<file path="config.mk">
export PLATFORM = asap7
export DESIGN_NAME = ni_inject
export DESIGN_NICKNAME = d
export VERILOG_FILES = /design/src/rtl/ni_inject.sv
export SDC_FILE = /design/constraint.sdc
export NUM_CORES = 1
export LEC_CHECK = 0
export BUFFER_PORTS_ARGS = -buffer_cell BUFx2_ASAP7_75t_R
export CAP_MARGIN = 20
export CORE_MARGIN = 1
export CORE_UTILIZATION = 60
export CORNER = TC
export DETAILED_ROUTE_END_ITERATION = 12
export PLACE_DENSITY = 0.88
export SLEW_MARGIN = 30
export SYNTH_ARGS = -nofsm -noshare
export SYNTH_HDL_FRONTEND = slang
export SYNTH_SLANG_ARGS = --single-unit
</file>
<file path="constraint.sdc">
# times in ps, capacitances in fF
create_clock -name clk -period 420 [get_ports clk]
set_input_delay 42 -clock clk [delete_from_list [all_inputs] [get_ports clk]]
set_output_delay 42 -clock clk [all_outputs]
set_load 1 [all_outputs]
</file>
<file path="src/rtl/ni_inject.sv">
// NoC network-interface injection stage: PE flits are buffered in a FIFO and
// optionally timestamped. They are then forwarded to the router under credit-based flow control.
module ni_inject #(
  parameter int unsigned FLIT_W  = 38,
  parameter int unsigned DEPTH   = 4,
  parameter int unsigned CREDITS = 8,
  parameter bit          STAMP   = 1'b1
) (
  input  logic                     clk,
  input  logic                     rst,
  input  logic [FLIT_W-1:0]        i_data,
  input  logic                     i_data_valid,
  output logic                     o_data_ready,
  output logic [FLIT_W-1:0]        o_flit,
  output logic                     o_flit_valid,
  input  logic                     i_credit,
  output logic [31:0]              o_sent_count,
  output logic [$clog2(DEPTH):0]   o_level,
  output logic                     o_credit_err
);

  localparam int unsigned AW = $clog2(DEPTH);
  localparam int unsigned LW = AW + 1;
  localparam int unsigned CW = $clog2(CREDITS + 1);
  // The valid and vc bits are forced on output, so only tail/dest/payload are stored
  localparam int unsigned SW = FLIT_W - 2;

  logic [SW-1:0] mem [DEPTH];
  logic [AW-1:0] wr_ptr;
  logic [AW-1:0] rd_ptr;
  logic [LW-1:0] level;
  logic [CW-1:0] credits;
  logic [31:0]   cyc;
  logic          push;
  logic          pop;
  logic [SW-1:0] wr_word;
  logic [SW-1:0] head;
  logic          unused_bits;

  assign unused_bits  = ^{i_data[FLIT_W-1], i_data[32]};
  assign o_data_ready = !rst && (level != LW'(DEPTH));
  assign push         = i_data_valid && o_data_ready;
  // A credit arriving this cycle may enable a pop at the same edge
  assign pop          = (level != '0) && ((credits != '0) || i_credit);
  assign head         = mem[rd_ptr];
  assign o_level      = level;

  always_comb begin
    wr_word = {i_data[FLIT_W-2:33], i_data[31:0]};
    if (STAMP) wr_word[31:0] = cyc;
  end

  always_ff @(posedge clk) begin
    if (push) mem[wr_ptr] <= wr_word;
  end

  always_ff @(posedge clk) begin
    if (rst) begin
      wr_ptr       <= '0;
      rd_ptr       <= '0;
      level        <= '0;
      credits      <= CW'(CREDITS);
      cyc          <= '0;
      o_flit       <= '0;
      o_flit_valid <= 1'b0;
      o_sent_count <= '0;
      o_credit_err <= 1'b0;
    end else begin
      cyc <= cyc + 32'd1;
      if (push) wr_ptr <= wr_ptr + AW'(1);
      if (pop)  rd_ptr <= rd_ptr + AW'(1);

      case ({push, pop})
        2'b10:   level <= level + LW'(1);
        2'b01:   level <= level - LW'(1);
        default: level <= level;
      endcase

      if (pop) begin
        o_flit       <= {1'b1, head[SW-1:32], 1'b0, head[31:0]};
        o_flit_valid <= 1'b1;
        o_sent_count <= o_sent_count + 32'd1;
      end else begin
        o_flit_valid <= 1'b0;
      end

      if (pop && !i_credit) begin
        credits <= credits - CW'(1);
      end else if (i_credit && !pop) begin
        if (credits == CW'(CREDITS)) o_credit_err <= 1'b1;
        else                         credits      <= credits + CW'(1);
      end
    end
  end

endmodule

</file>
=== Word level (Yosys, flattened, before mapping) ===
Memories as Yosys holds them, arrays and structs flattened. A register that Yosys moved wholly into a read port is not among the register bits.
Cells that the tools add are included.

* Word-level logic and storage cells: 46
* Memory bits (read-only): 0
* Memories: 1
* Input bits: 42
* Latch bits: 0
* Register bits after elaboration: 114
* Output and inout port bits: 76
* Memory bits (writable): 144

{| class="wikitable"
|+ Memories
! memory !! words !! bits a word !! read ports !! clocked after memory_dff !! write ports !! line !! source
|-
| mem || 4 || 36 || 1 || 1 || 1 || 28 || <nowiki>logic [SW-1:0] mem [DEPTH];</nowiki>
|}

* Shift operators: 0
* Equality and inequality tests: 5
* Divide/modulo/power cells: 0
* Add/sub/neg operators: 8
* Multiplexer cells: 7
* $lt $le $gt $ge: 0
* Bitwise operators: 1
* Reduce and logical (&&, ||, !) cells: 15
* Multiply operators: 0

{| class="wikitable"
|+ Operators with widths
! operator !! number
|-
| adder 32 x 1 -> 32 bit (second input constant) || 2
|-
| 2-to-1 mux 4 bit || 3
|-
| one-hot mux 3 bit (2 select lines) || 1
|-
| logical AND 1 bit || 5
|-
| adder 2 x 1 -> 2 bit (second input constant) || 2
|-
| adder 4 x 1 -> 4 bit (second input constant) || 1
|-
| == test 4 bit (second input constant) || 1
|-
| nonzero test 2 bit || 2
|-
| nonzero test 4 bit || 1
|-
| subtractor 4 x 1 -> 4 bit (second input constant) || 1
|-
| adder 3 x 1 -> 3 bit (second input constant) || 1
|-
| logical NOT 1 bit || 3
|-
| 2-to-1 mux 1 bit || 3
|-
| != test 3 bit (second input constant) || 1
|-
| AND reduction 3 bit || 1
|-
| nonzero test 3 bit || 1
|-
| subtractor 3 x 1 -> 3 bit (second input constant) || 1
|-
| == test 2 x 1 -> 1 bit (second input constant) || 1
|-
| == test 2 bit (second input constant) || 1
|-
| != test 2 bit (second input constant) || 1
|-
| AND reduction 2 bit || 1
|-
| logical OR 1 bit || 1
|-
| NOT 1 bit || 1
|}

=== Depth between registers and ports, before layout ===
Gate-level depths: netlist (run 1).

* Depth in word-level cells: 7
* Depth in mapped cells: 10
* Mapped depth without buffers: 8

=== Worst setup path after synthesis (run 1) ===
OpenSTA, ideal clock, no wires.

* Kind: reg-to-reg
* From: register cyc[2]
* To: register cyc[29]
* Library setup time: 20.2 ps
* Required time: 399.8 ps
* Arrival time: 343.6 ps
* Clock period less this slack: 363.8 ps
* Slack: 56.2 ps
* Cell stages (with the launch flop): 10
* Cells stage by stage: DFFHQNx1 > OR4x1 > BUFx6f > OR3x1 > BUFx6f > OR4x1 > BUFx6f > OR4x1 > OAI21x1 > AND3x2

* Cells in the longest elaborated chain, start to end: 1

{| class="wikitable"
|+ RTL lines
! element !! line !! source
|-
| start: declaration || 33 || <nowiki>logic [31:0] cyc;</nowiki>
|-
| start signal: assignment || 69 || <nowiki>cyc <= cyc + 32'd1;</nowiki>
|-
| adder 32 x 1 -> 32 bit || 69 ||
|}

No other way between the ends.
A chain may end at the register's enable or synchronous reset.

=== Final worst setup path (run 1) ===
* From: register cyc[7]
* To: register cyc[29]

Same word-level chain as after synthesis.

==> results of run 1 <==
## cells in the mapped netlist (all sizes together) (18+ instances only)
| library cell | number |
|---|---|
| AND2 | 129 |
| AND3 | 65 |
| AO21 | 37 |
| AOI21 | 89 |
| AOI211 | 18 |
| BUF | 102 |
| DFFHQN | 258 |
| INV | 138 |
| NAND2 | 132 |
| OA21 | 87 |
| OA211 | 62 |
| OAI21 | 26 |
| OR2 | 18 |
| OR3 | 50 |
## per-layer routing
| metal | track usage (%) | vias up |
|---|---|---|
| M1 | - | 4314 |
| M2 | 24.5 | 5996 |
| M3 | 21.5 | 621 |
| M4 | 2.48 | 74 |
| M5 | 1.67 | 0 |
| M6 | 0 | 0 |
| M7 | 0 | - |
## area by class of cell
cell class                      count  area (sq um)
Clock buffer                       55          7.84
Fill cell                        1317          93.1
Inverter                          138          6.07
Multi-Input combinational cell    781          78.7
Sequential cell                   258          75.3
Tap cell                          122          3.56
Tie cell                            1        0.0437
Timing Repair Buffer              130          10.3
## through the flow
step | worst slack [ps] | area [sq um]
finish | 53.9 | 182
global route | 44.4 | 182
CTS | 55.8 | 182
detailed placement | 57.0 | 172
global placement | 61.4 | 172
floorplan | 56.2 | 168
## logic make-up after synthesis
kind of cell / share of synthesized area, %
fa+ha+maj: 0.122
compound gates: 21.5
simple gates: 23.2
other cells: 0.0261
buf+inv: 8.26
flops: 44.8
xor+xnor: 2.10
## state kept, by name (all words and copies together), names as in the netlist
register and flops:
credits 4, cyc 32, mem 144, o_credit_err 1, o_flit 37, o_flit_valid 1
o_level 3, o_sent_count 32, rd_ptr 2, wr_ptr 2
## worst paths after layout
path | start | endpoint | slack (ps) | cells past startpoint
hold / removal | rst | credits[3] | 8 | 4
hold reg to reg | mem[1][20] | mem[1][20] | 51 | 1
setup reg to reg | cyc[7] | cyc[29] | 54 | 6
setup / recovery | cyc[7] | cyc[29] | 54 | 6
## where the power goes
part | internal [W] | switching (W) | total, W
clock network | 0.000339 | 0.000252 | 0.000592
registers | 0.000996 | 0.0000831 | 0.00108
logic | 0.000416 | 0.000398 | 0.000814
total | 0.00175 | 0.000733 | 0.00248
## worst max-delay path, cell delays in order, from the launching register on
cell      delay, ps
DFFHQNx1         72
OR4x2            57
OR3x1            40
OR4x1            67
OR4x1            61
OAI21x1          18
AND3x2           31
==> reports/results.txt, run 1 <==
Run status: completed
N_diodes: 0
Die Y: 18.7 um
Clk sink count: 258
Hold Path Class: in -> reg
RSZ-0062 raised after global routing: false
Via Count: 11,005
Clock slew at reported path FFs: 16 ps
CTS tree: done
Mapped Cells: 1,280
Drt drc: 0
Final hold vios: 0
Slew Limit Headroom: 34.8%
CP Max Fanout: 10
# IOs: 118
Post-Layout Cell Count: 1,485
Worst vdd ir: 7140 uV
Crit path time final: 366 ps
Final wirelength: 3010 um
Starting Density: 61.1%
Static Leak: 170 nW
First-pass GRT wire length: 4800 um
Commonest non-fill, non-tap cell in the layout: DFFHQNx1
Final period util: 87.2%
Vias in the first global route: 10,263
DRT M2 WL: 1110 um
Syn nets: 1,323
Max-slew violation count: 0
Num CTS Buffers: 30
Share of the synthesized area in the top cell type: 44.8%
Fmax: 2730 MHz
Final net count: 1,383
Post-synthesis cell area: 168 sq um
Gr usage total: 10.3%
WHS: 8.45 ps
Port Buffers: 82
Chip width: 18.7 um
Worst skew pair latency: 102 ps
Pwr per Cell Area: 13,700 nW/um^2
Startpoint Class: register
Top_reg_cell synth: DFFHQNx1
CP Capture Type: register
Worst slew pin tran: 209 ps
DPL Wire Length: 1800 um
Critical Path RT: 504 ps
Core Region: 275 sq um
Yosys warning count: 2
Clock Tree Buf Depth: 3
DRT Pass-1 Iters: 3
Commonest cells after routing, fill and taps aside: DFFHQNx1, INVx1, NAND2x1
Dominant cells by area after synthesis: DFFHQNx1, NAND2x1, AND2x2
Share of cells above drive strength 1: 37.5%
Die Footprint: 351 sq um
Post-route ant nets: 0
Layout Utilization: 66.1%
Post-layout power: 0.00248 W
Placer congestion estimate: 0.546
H-tree levels: 1
Top sig layer: M5
Synth area leader: DFFHQNx1
Library cells used by synthesis: 28
DR iter-0 viols: 137
Mean Syn Cell Area: 0.131 sq um
Worst EP arrival: 450 ps
Post-CTS setup repair buffer count: 0
DR vias/cell: 7.41
Seq cells post-synth: 258
Placed cells: 1,408
# hold bufs at CTS: 20
Post-cts gate resize count: 0
Setup Skew: 7.92 ps
Ys async rst share: 0%
Max-cap violation count: 0
Kind of critical path: reg -> reg
Seq/Total Area, Yosys: 44.8%
M4 wire len: 353 um
M3 WL: 1480 um
Clock Tree Root: BUFx4
Row cnt: 61
Area Overhead vs Synth: 8.30%
Grt ovf: 0
Per-cell routed wire length: 2.03 um
Setup TNS: 0 ps
Largest net degree at the start of global routing: 108
Setup Viol. Count Final: 0
(Power assumes the default switching activity.)
==> run 2, diff against run 1 <==
--- a/config.mk
+++ b/config.mk
@@ -7,11 +7,13 @@
 export LEC_CHECK = 0
 export BUFFER_PORTS_ARGS = -buffer_cell BUFx2_ASAP7_75t_R
 export CAP_MARGIN = 20
+export CORE_ASPECT_RATIO = 0.5
 export CORE_MARGIN = 1
-export CORE_UTILIZATION = 60
+export CORE_UTILIZATION = 54
 export CORNER = TC
 export DETAILED_ROUTE_END_ITERATION = 12
-export PLACE_DENSITY = 0.88
+export PLACE_DENSITY = 0.84
+export RECOVER_POWER = 50
 export SLEW_MARGIN = 30
 export SYNTH_ARGS = -nofsm -noshare
 export SYNTH_HDL_FRONTEND = slang
==> constraint.sdc (replaced) <==
# times in ps, capacitances in fF
create_clock -name clk -period 290 [get_ports clk]
set_input_delay 29 -clock clk [delete_from_list [all_inputs] [get_ports clk]]
set_output_delay 29 -clock clk [all_outputs]
set_load 1 [all_outputs]
==> run 2 against run 1 <==
  * The flow now finishes with violations (setup timing)
  * Final cell count increased by 2.5%
  * Fmax increased by 15%
  * Critical path type unchanged
  * Design area increased by 3.7%
  * Clock skew decreased by 0.11 ps
  * Global-route usage decreased by 0.54 points
  * Clock-buffer cell count decreased by 36
  * Worst setup slack got worse by 81 ps
  * Combinational power increased by 58%
  * Clock power increased by 27%
  * Via count increased by 3.1%
  * Highest routed layer unchanged
==> reports/results.txt, run 2 (synthesized netlist as in run 1, its figures left out) <==
Internal Dissipation: 0.00249 W (was 0.00175 W)
Combinational power share: 36.1% (was 32.8%)
Final wirelength: 3190 um (was 3010 um)
Gr usage total: 9.75% (was 10.3%)
M4 wire len: 366 um (was 353 um)
Commonest non-fill, non-tap cell in the layout: DFFHQNx1 (unchanged)
Via Count: 11,346 (was 11,005)
Max-cap violation count: 0 (unchanged)
Max reg flops: 144 (unchanged)
Final worst slack: -27.3 ps (was 53.9 ps)
Port Buffers: 82 (unchanged)
First-pass GRT wire length: 5080 um (was 4800 um)
Max-slew violation count: 0 (unchanged)
DRT M2 WL: 1180 um (was 1110 um)
Dpl cell area: 181 sq um (was 172 sq um)
Chip width: 26.9 um (was 18.7 um)
Kind of critical path: reg -> reg (unchanged)
Worst slew pin tran: 130 ps (was 209 ps)
Critical Path RT: 357 ps (was 504 ps)
Setup Viol. Count Final: 111 (was 0)
Per-cell routed wire length: 2.10 um (was 2.03 um)
Post-Layout Cell Count: 1,522 (was 1,485)
Biggest regs: mem: 144 flops, o_flit: 37 flops (unchanged)
CTS tree: done (unchanged)
Startpoint Class: register (unchanged)
Starting Density: 55.5% (was 61.1%)
Slew Limit Headroom: 59.2% (was 34.8%)
Pwr per Cell Area: 19,000 nW/um^2 (was 13,700 nW/um^2)
Share of cells above drive strength 1: 40.8% (was 37.5%)
Reg2Reg Setup Slack: -27 ps (was 54 ps)
DRT Pass-1 Iters: 4 (was 3)
Die Y: 14.5 um (was 18.7 um)
Top sig layer: M5 (unchanged)
N_diodes: 0 (unchanged)
Die Footprint: 390 sq um (was 351 sq um)
Clock Tree Buf Depth: 3 (unchanged)
Grt ovf: 0 (unchanged)
Num CTS Buffers: 14 (was 30)
CP Capture Type: register (unchanged)
Row cnt: 45 (was 61)
Crit-path cells: OR4x2, OR3x1, OR4x2, OR3x1, XOR2x2, AND2x2 (was OR4x2, OR3x1, OR4x1, OR4x1, OAI21x1, AND3x2)
Vias in the first global route: 10,543 (was 10,263)
Clock slew at reported path FFs: 20 ps (was 16 ps)
Crit-path slowest cell: OR4x2 (was DFFHQNx1)
Run status: complete, but fails checks (was completed)
Multi-input gate area: 78.9 sq um (was 78.7 sq um)
Worst EP arrival: 384 ps (was 450 ps)
H-tree levels: 1 (unchanged)
Final hold vios: 0 (unchanged)
Hold Path Class: in -> reg (unchanged)
Register area: 75.3 sq um (unchanged)
Final net count: 1,467 (was 1,383)
RSZ-0062 raised after global routing: true (was false)
Commonest cells after routing, fill and taps aside: DFFHQNx1, INVx1, BUFx2 (was DFFHQNx1, INVx1, NAND2x1)
Placer congestion estimate: 0.562 (was 0.546)
Failing checks: setup timing
# IOs: 118 (unchanged)
Sequential Power Share: 43.1% (was 43.4%)
DPL Wire Length: 2190 um (was 1800 um)
Core Region: 302 sq um (was 275 sq um)
CP Max Fanout: 7 (was 10)
Clock power frac: 20.9% (was 23.8%)
Fmax: 3150 MHz (was 2730 MHz)
Setup Skew: 7.81 ps (was 7.92 ps)
Layout filler cell count: 1,448 (was 1,317)
CP max stage delay: 59 ps (was 72 ps)
Worst vdd ir: 5380 uV (was 7140 uV)
Placed cells: 1,469 (was 1,408)
M3 WL: 1580 um (was 1480 um)
Drt drc: 0 (unchanged)
Largest net degree at the start of global routing: 108 (unchanged)
Clock Tree Root: BUFx8 (was BUFx4)
Switching power: 0.00109 W (was 0.000733 W)
Static Leak: 189 nW (was 170 nW)
Clk sink count: 258 (unchanged)
Worst skew pair latency: 83 ps (was 102 ps)
DR iter-0 viols: 188 (was 137)
Reg with most FFs: mem (unchanged)
DR vias/cell: 7.45 (was 7.41)
Final period util: 109% (was 87.2%)
Post-route ant nets: 0 (unchanged)
Sw Ratio: 30.4% (was 29.5%)
Area Overhead vs Synth: 12.3% (was 8.30%)
Crit path time final: 317 ps (was 366 ps)
Final Cell Area: 189 sq um (was 182 sq um)
==> run 2: changes by cell type in the layout (fill, tap and decap cells not counted), sizes merged <==
cell and delta:
BUF +63, CKINVDC +1, INV +4, OR3 +1
==> run 2: power groups by stage <==
stage	sequential, W	combinational (W)	clock [W]
floorplan	0.00158	0.00101	0
global placement	0.00158	0.00124	0
detailed placement	0.00159	0.00126	0
CTS	0.00155	0.00130	0.000751
global route	0.00155	0.00135	0.000780
finish	0.00154	0.00129	0.000749
==> run 2: worst max-delay path, delay by kind of cell (launching register included) <==
family / cells / cell delay, ps
and+or+nand+nor: 5 / 209
DFF: 1 / 55
xor gates and xnor gates: 1 / 36
==> run 2: layout make-up <==
| class | instances | share of cell area, % |
|---|---|---|
| multi-input cells | 782 | 41.9 |
| flip-flops and latches | 258 | 39.9 |
| repair buffers | 229 | 10.5 |
| inverters | 138 | 3.23 |
| clock buffers | 19 | 2.71 |
| well taps | 90 | 1.39 |
| clock inverters | 5 | 0.348 |
| tie cells | 1 | 0.0232 |
==> run 2: through the flow <==
stage	setup slack, ps	power [W]	TNS [ps]	util (%)	hold WS, ps
3_3_place_gp	-23.7	0.00282	-303	59.7	51.1
2_1_floorplan	-73.8	0.00259	-885	-	37.2
5_1_grt	-34.6	0.00369	-1747	62.3	1.65
4_1_cts	-23.9	0.00360	-174	62.2	0.0135
6_report	-27.3	0.00358	-756	62.3	2.00
3_5_place_dp	-26.1	0.00285	-423	59.7	51.6
==> run 2: repair_timing <==
action	4_1_cts	5_1_grt
resized for setup	16	8
gates cloned	4	0
endpoints found under the setup margin	49	67
setup buffers	5	9
endpoints found under the hold margin	22	1
pin swaps	9	20
hold buffers	9	1
==> run 2: metal layers <==
metal,vias to the layer above,GRT usage [%]
M1,4469,-
M2,6149,23.4
M3,652,20.5
M4,76,1.91
M5,0,1.16
M6,0,0
M7,-,0
==> run 2: worst paths after layout <==
kind	from	to	depth (start not counted)
worst max-delay path	cyc[7]	cyc[26]	6
worst min-delay path	rst	wr_ptr[0]	4
worst max register to register	cyc[7]	cyc[26]	6
worst min register to register	mem[1][10]	mem[1][10]	1
==> run 3, diff against run 2 <==
--- a/config.mk
+++ b/config.mk
@@ -13,7 +13,7 @@
 export CORNER = TC
 export DETAILED_ROUTE_END_ITERATION = 12
 export PLACE_DENSITY = 0.84
-export RECOVER_POWER = 50
+export RECOVER_POWER = 25
 export SLEW_MARGIN = 30
 export SYNTH_ARGS = -nofsm -noshare
 export SYNTH_HDL_FRONTEND = slang
==> run 3 against run 2 <==
  * The run still ends with setup timing unresolved
  * Register-to-register slack about the same
  * Clock power barely moved
  * Clock-buffer cell count stayed put
  * Non-clock buffer count unchanged
  * Flip-flop and latch count unchanged
  * First-iteration DRC count up 18%
  * Clock skew is 0.16 ps higher
  * Design area increased by 0.53%
  * Routed wire length rose by 0.31%
  * Power rose by 0.27%
  * Hold slack got worse by 0.92 ps
  * Largest cell class unchanged
==> reports/results.txt, run 3 (synthesized netlist as in run 1, its figures left out) <==
Run status: complete, but fails checks (unchanged)
Failing checks: setup timing (unchanged)
Max reg flops: 144 (unchanged)
Sequential Power Share: 42.9% (was 43.1%)
Area Overhead vs Synth: 12.9% (was 12.3%)
R2R depth: 6 (unchanged)
Core Region: 302 sq um (unchanged)
Sw Ratio: 30.4% (about the same)
Placer congestion estimate: 0.562 (unchanged)
Biggest regs: mem: 144 flops, o_flit: 37 flops (unchanged)
Slew Limit Headroom: 58.8% (was 59.2%)
Min-Delay Path Depth: 4 (unchanged)
Final wirelength: 3200 um (was 3190 um)
CP Capture Type: register (unchanged)
RSZ-0062 raised after global routing: true (unchanged)
M3 WL: 1600 um (was 1580 um)
Largest net degree at the start of global routing: 108 (unchanged)
Worst EP arrival: 391 ps (was 384 ps)
Switching power: 0.00109 W (about the same)
Reg with most FFs: mem (unchanged)
Post-Layout Cell Count: 1,522 (unchanged)
First-pass GRT wire length: 5080 um (unchanged)
Clock power frac: 20.8% (was 20.9%)
Static Leak: 192 nW (was 189 nW)
Hold wc startpoint: rst (unchanged)
Fmax: 3150 MHz (about the same)
DR vias/cell: 7.50 (was 7.45)
Final hold vios: 0 (unchanged)
DRT M2 WL: 1170 um (was 1180 um)
Per-cell routed wire length: 2.10 um (about the same)
DPL Wire Length: 2190 um (unchanged)
Kind of critical path: reg -> reg (unchanged)
Setup Skew: 7.97 ps (was 7.81 ps)
Row cnt: 45 (unchanged)
Post-route ant nets: 0 (unchanged)
# IOs: 118 (unchanged)
Clock Tree Root: BUFx8 (unchanged)
Vias in the first global route: 10,543 (unchanged)
Combinational power share: 36.2% (was 36.1%)
CP max stage delay: 57 ps (was 59 ps)
Hold Path Class: in -> reg (unchanged)
Internal Dissipation: 0.00250 W (was 0.00249 W)
Reg2Reg Setup Slack: -27 ps (about the same)
Grt ovf: 0 (unchanged)
Gr usage total: 9.75% (unchanged)
DRT Pass-1 Iters: 3 (was 4)
Clk sink count: 258 (unchanged)
Chip width: 26.9 um (unchanged)
Clock Tree Buf Depth: 3 (unchanged)
Crit-path slowest cell: BUFx2 (was OR4x2)
Worst slew pin tran: 132 ps (was 130 ps)
Worst reg2reg startpoint: o_level[0] (was cyc[7])
Drt drc: 0 (unchanged)
Die Footprint: 390 sq um (unchanged)
M4 wire len: 369 um (was 366 um)
Final worst slack: -27.0 ps (was -27.3 ps)
Commonest cells after routing, fill and taps aside: DFFHQNx1, INVx1, NAND2x1 (was DFFHQNx1, INVx1, BUFx2)
WP buf/inv: 2 (was 0)
Setup Viol. Count Final: 66 (was 111)
WHS: 1.08 ps (was 2.00 ps)
Placed cells: 1,469 (unchanged)
Starting Density: 55.5% (unchanged)
Worst vdd ir: 5500 uV (was 5380 uV)
Startpoint Class: register (unchanged)
Commonest non-fill, non-tap cell in the layout: DFFHQNx1 (unchanged)
Die Y: 14.5 um (unchanged)
Pwr per Cell Area: 19,000 nW/um^2 (about the same)
Max-slew violation count: 0 (unchanged)
Crit path time final: 317 ps (about the same)
Num CTS Buffers: 14 (unchanged)
Final net count: 1,467 (unchanged)
Crit path max-delay family: buffers and inverters (was simple AND/OR/NAND/NOR gates)
DR iter-0 viols: 221 (was 188)
Worst hold endpoint: wr_ptr[0] (unchanged)
Post-layout power: 0.00359 W (was 0.00358 W)
Final period util: 109% (about the same)
Reg2reg end: o_flit[35] (was cyc[26])
CTS tree: done (unchanged)
Port Buffers: 82 (unchanged)
N_diodes: 0 (unchanged)
H-tree levels: 1 (unchanged)
Critical Path RT: 364 ps (was 357 ps)
Max-cap violation count: 0 (unchanged)
Worst skew pair latency: 84 ps (was 83 ps)
Clock slew at reported path FFs: 20 ps (about the same)
CP Max Fanout: 29 (was 7)
Crit-path cells: AND2x2, AO32x2, BUFx6f, BUFx2, OR3x1, OA211x2 (was OR4x2, OR3x1, OR4x2, OR3x1, XOR2x2, AND2x2)
Via Count: 11,414 (was 11,346)
Share of cells above drive strength 1: 41.1% (was 40.8%)
-- run 3: changes by cell type in the layout (fill, tap and decap cells not counted) --
| cell | before | now |
|---|---|---|
| AND3x2 | 1 | 4 |
| BUFx3 | 73 | 96 |
| NAND2x1 | 132 | 131 |
| BUFx10 | 1 | 2 |
| BUFx2 | 134 | 104 |
| NAND2x2 | 0 | 1 |
| AND3x1 | 64 | 61 |
| BUFx6f | 21 | 27 |
-- run 3: area by class of cell --
cell class / count / area, sq um
inverter: 138 / 6.08
fill: 1429 / 113
tie: 1 / 0.0437
timing repair buffer: 229 / 20.7
sequential: 258 / 75.3
multi-input combinational: 782 / 79.0
clock buffer: 19 / 5.12
tap: 90 / 2.62
clock inverter: 5 / 0.656
-- run 3: how the worst max path moves through the flow --
stage / from / end / slack, ps / depth (start not counted)
floorplan: cyc[2] / cyc[29] / -74 / 9
global placement: cyc[7] / cyc[26] / -24 / 6
detailed placement: cyc[7] / cyc[26] / -26 / 6
CTS: cyc[7] / cyc[26] / -24 / 6
global route: cyc[5] / cyc[26] / -35 / 6
finish: o_level[0] / o_flit[35] / -27 / 6
-- run 3: what timing repair did --
action,4_1_cts,5_1_grt
endpoints found under the setup margin,49,67
pin swaps,9,20
hold buffers,9,1
endpoints found under the hold margin,22,1
gates resized for setup,16,8
setup buffers,5,9
gates cloned,4,0
-- run 3: worst register-to-register path, delay by kind of cell, from the launching register on --
family                 cells  stage delay (ps)
AND/OR/NAND/NOR            2               89
flip-flops                 1               56
AO/OA/AOI/OAI              2               80
buffers and inverters      2               82
-- run 3: power by group through the flow --
stage	Combinational, W	Clock [W]	Sequential [W]
3_3_place_gp	0.00124	0	0.00158
2_1_floorplan	0.00101	0	0.00158
3_5_place_dp	0.00126	0	0.00159
5_1_grt	0.00137	0.000780	0.00155
4_1_cts	0.00130	0.000751	0.00155
6_report	0.00130	0.000749	0.00154
-- run 3: layer usage --
metal  vias to the layer above  GRT usage (%)  share of wire (%)
M3                         668           20.5                 50
M4                          83           1.91                 12
M5                           0           1.16                1.9
M7                           -              0                  0
M1                        4469              -                  -
M2                        6194           23.4                 37
M6                           0              0                  0
-- run 3: stage by stage --
step | instance area, sq um | utilization (%) | TNS [ps] | setup slack [ps]
after floorplan | 168 | - | -885 | -73.8
after global placement | 181 | 59.7 | -303 | -23.7
after detailed placement | 181 | 59.7 | -423 | -26.1
after CTS | 188 | 62.2 | -174 | -23.9
after global routing | 190 | 62.7 | -1122 | -34.6
final | 190 | 62.7 | -510 | -27.0
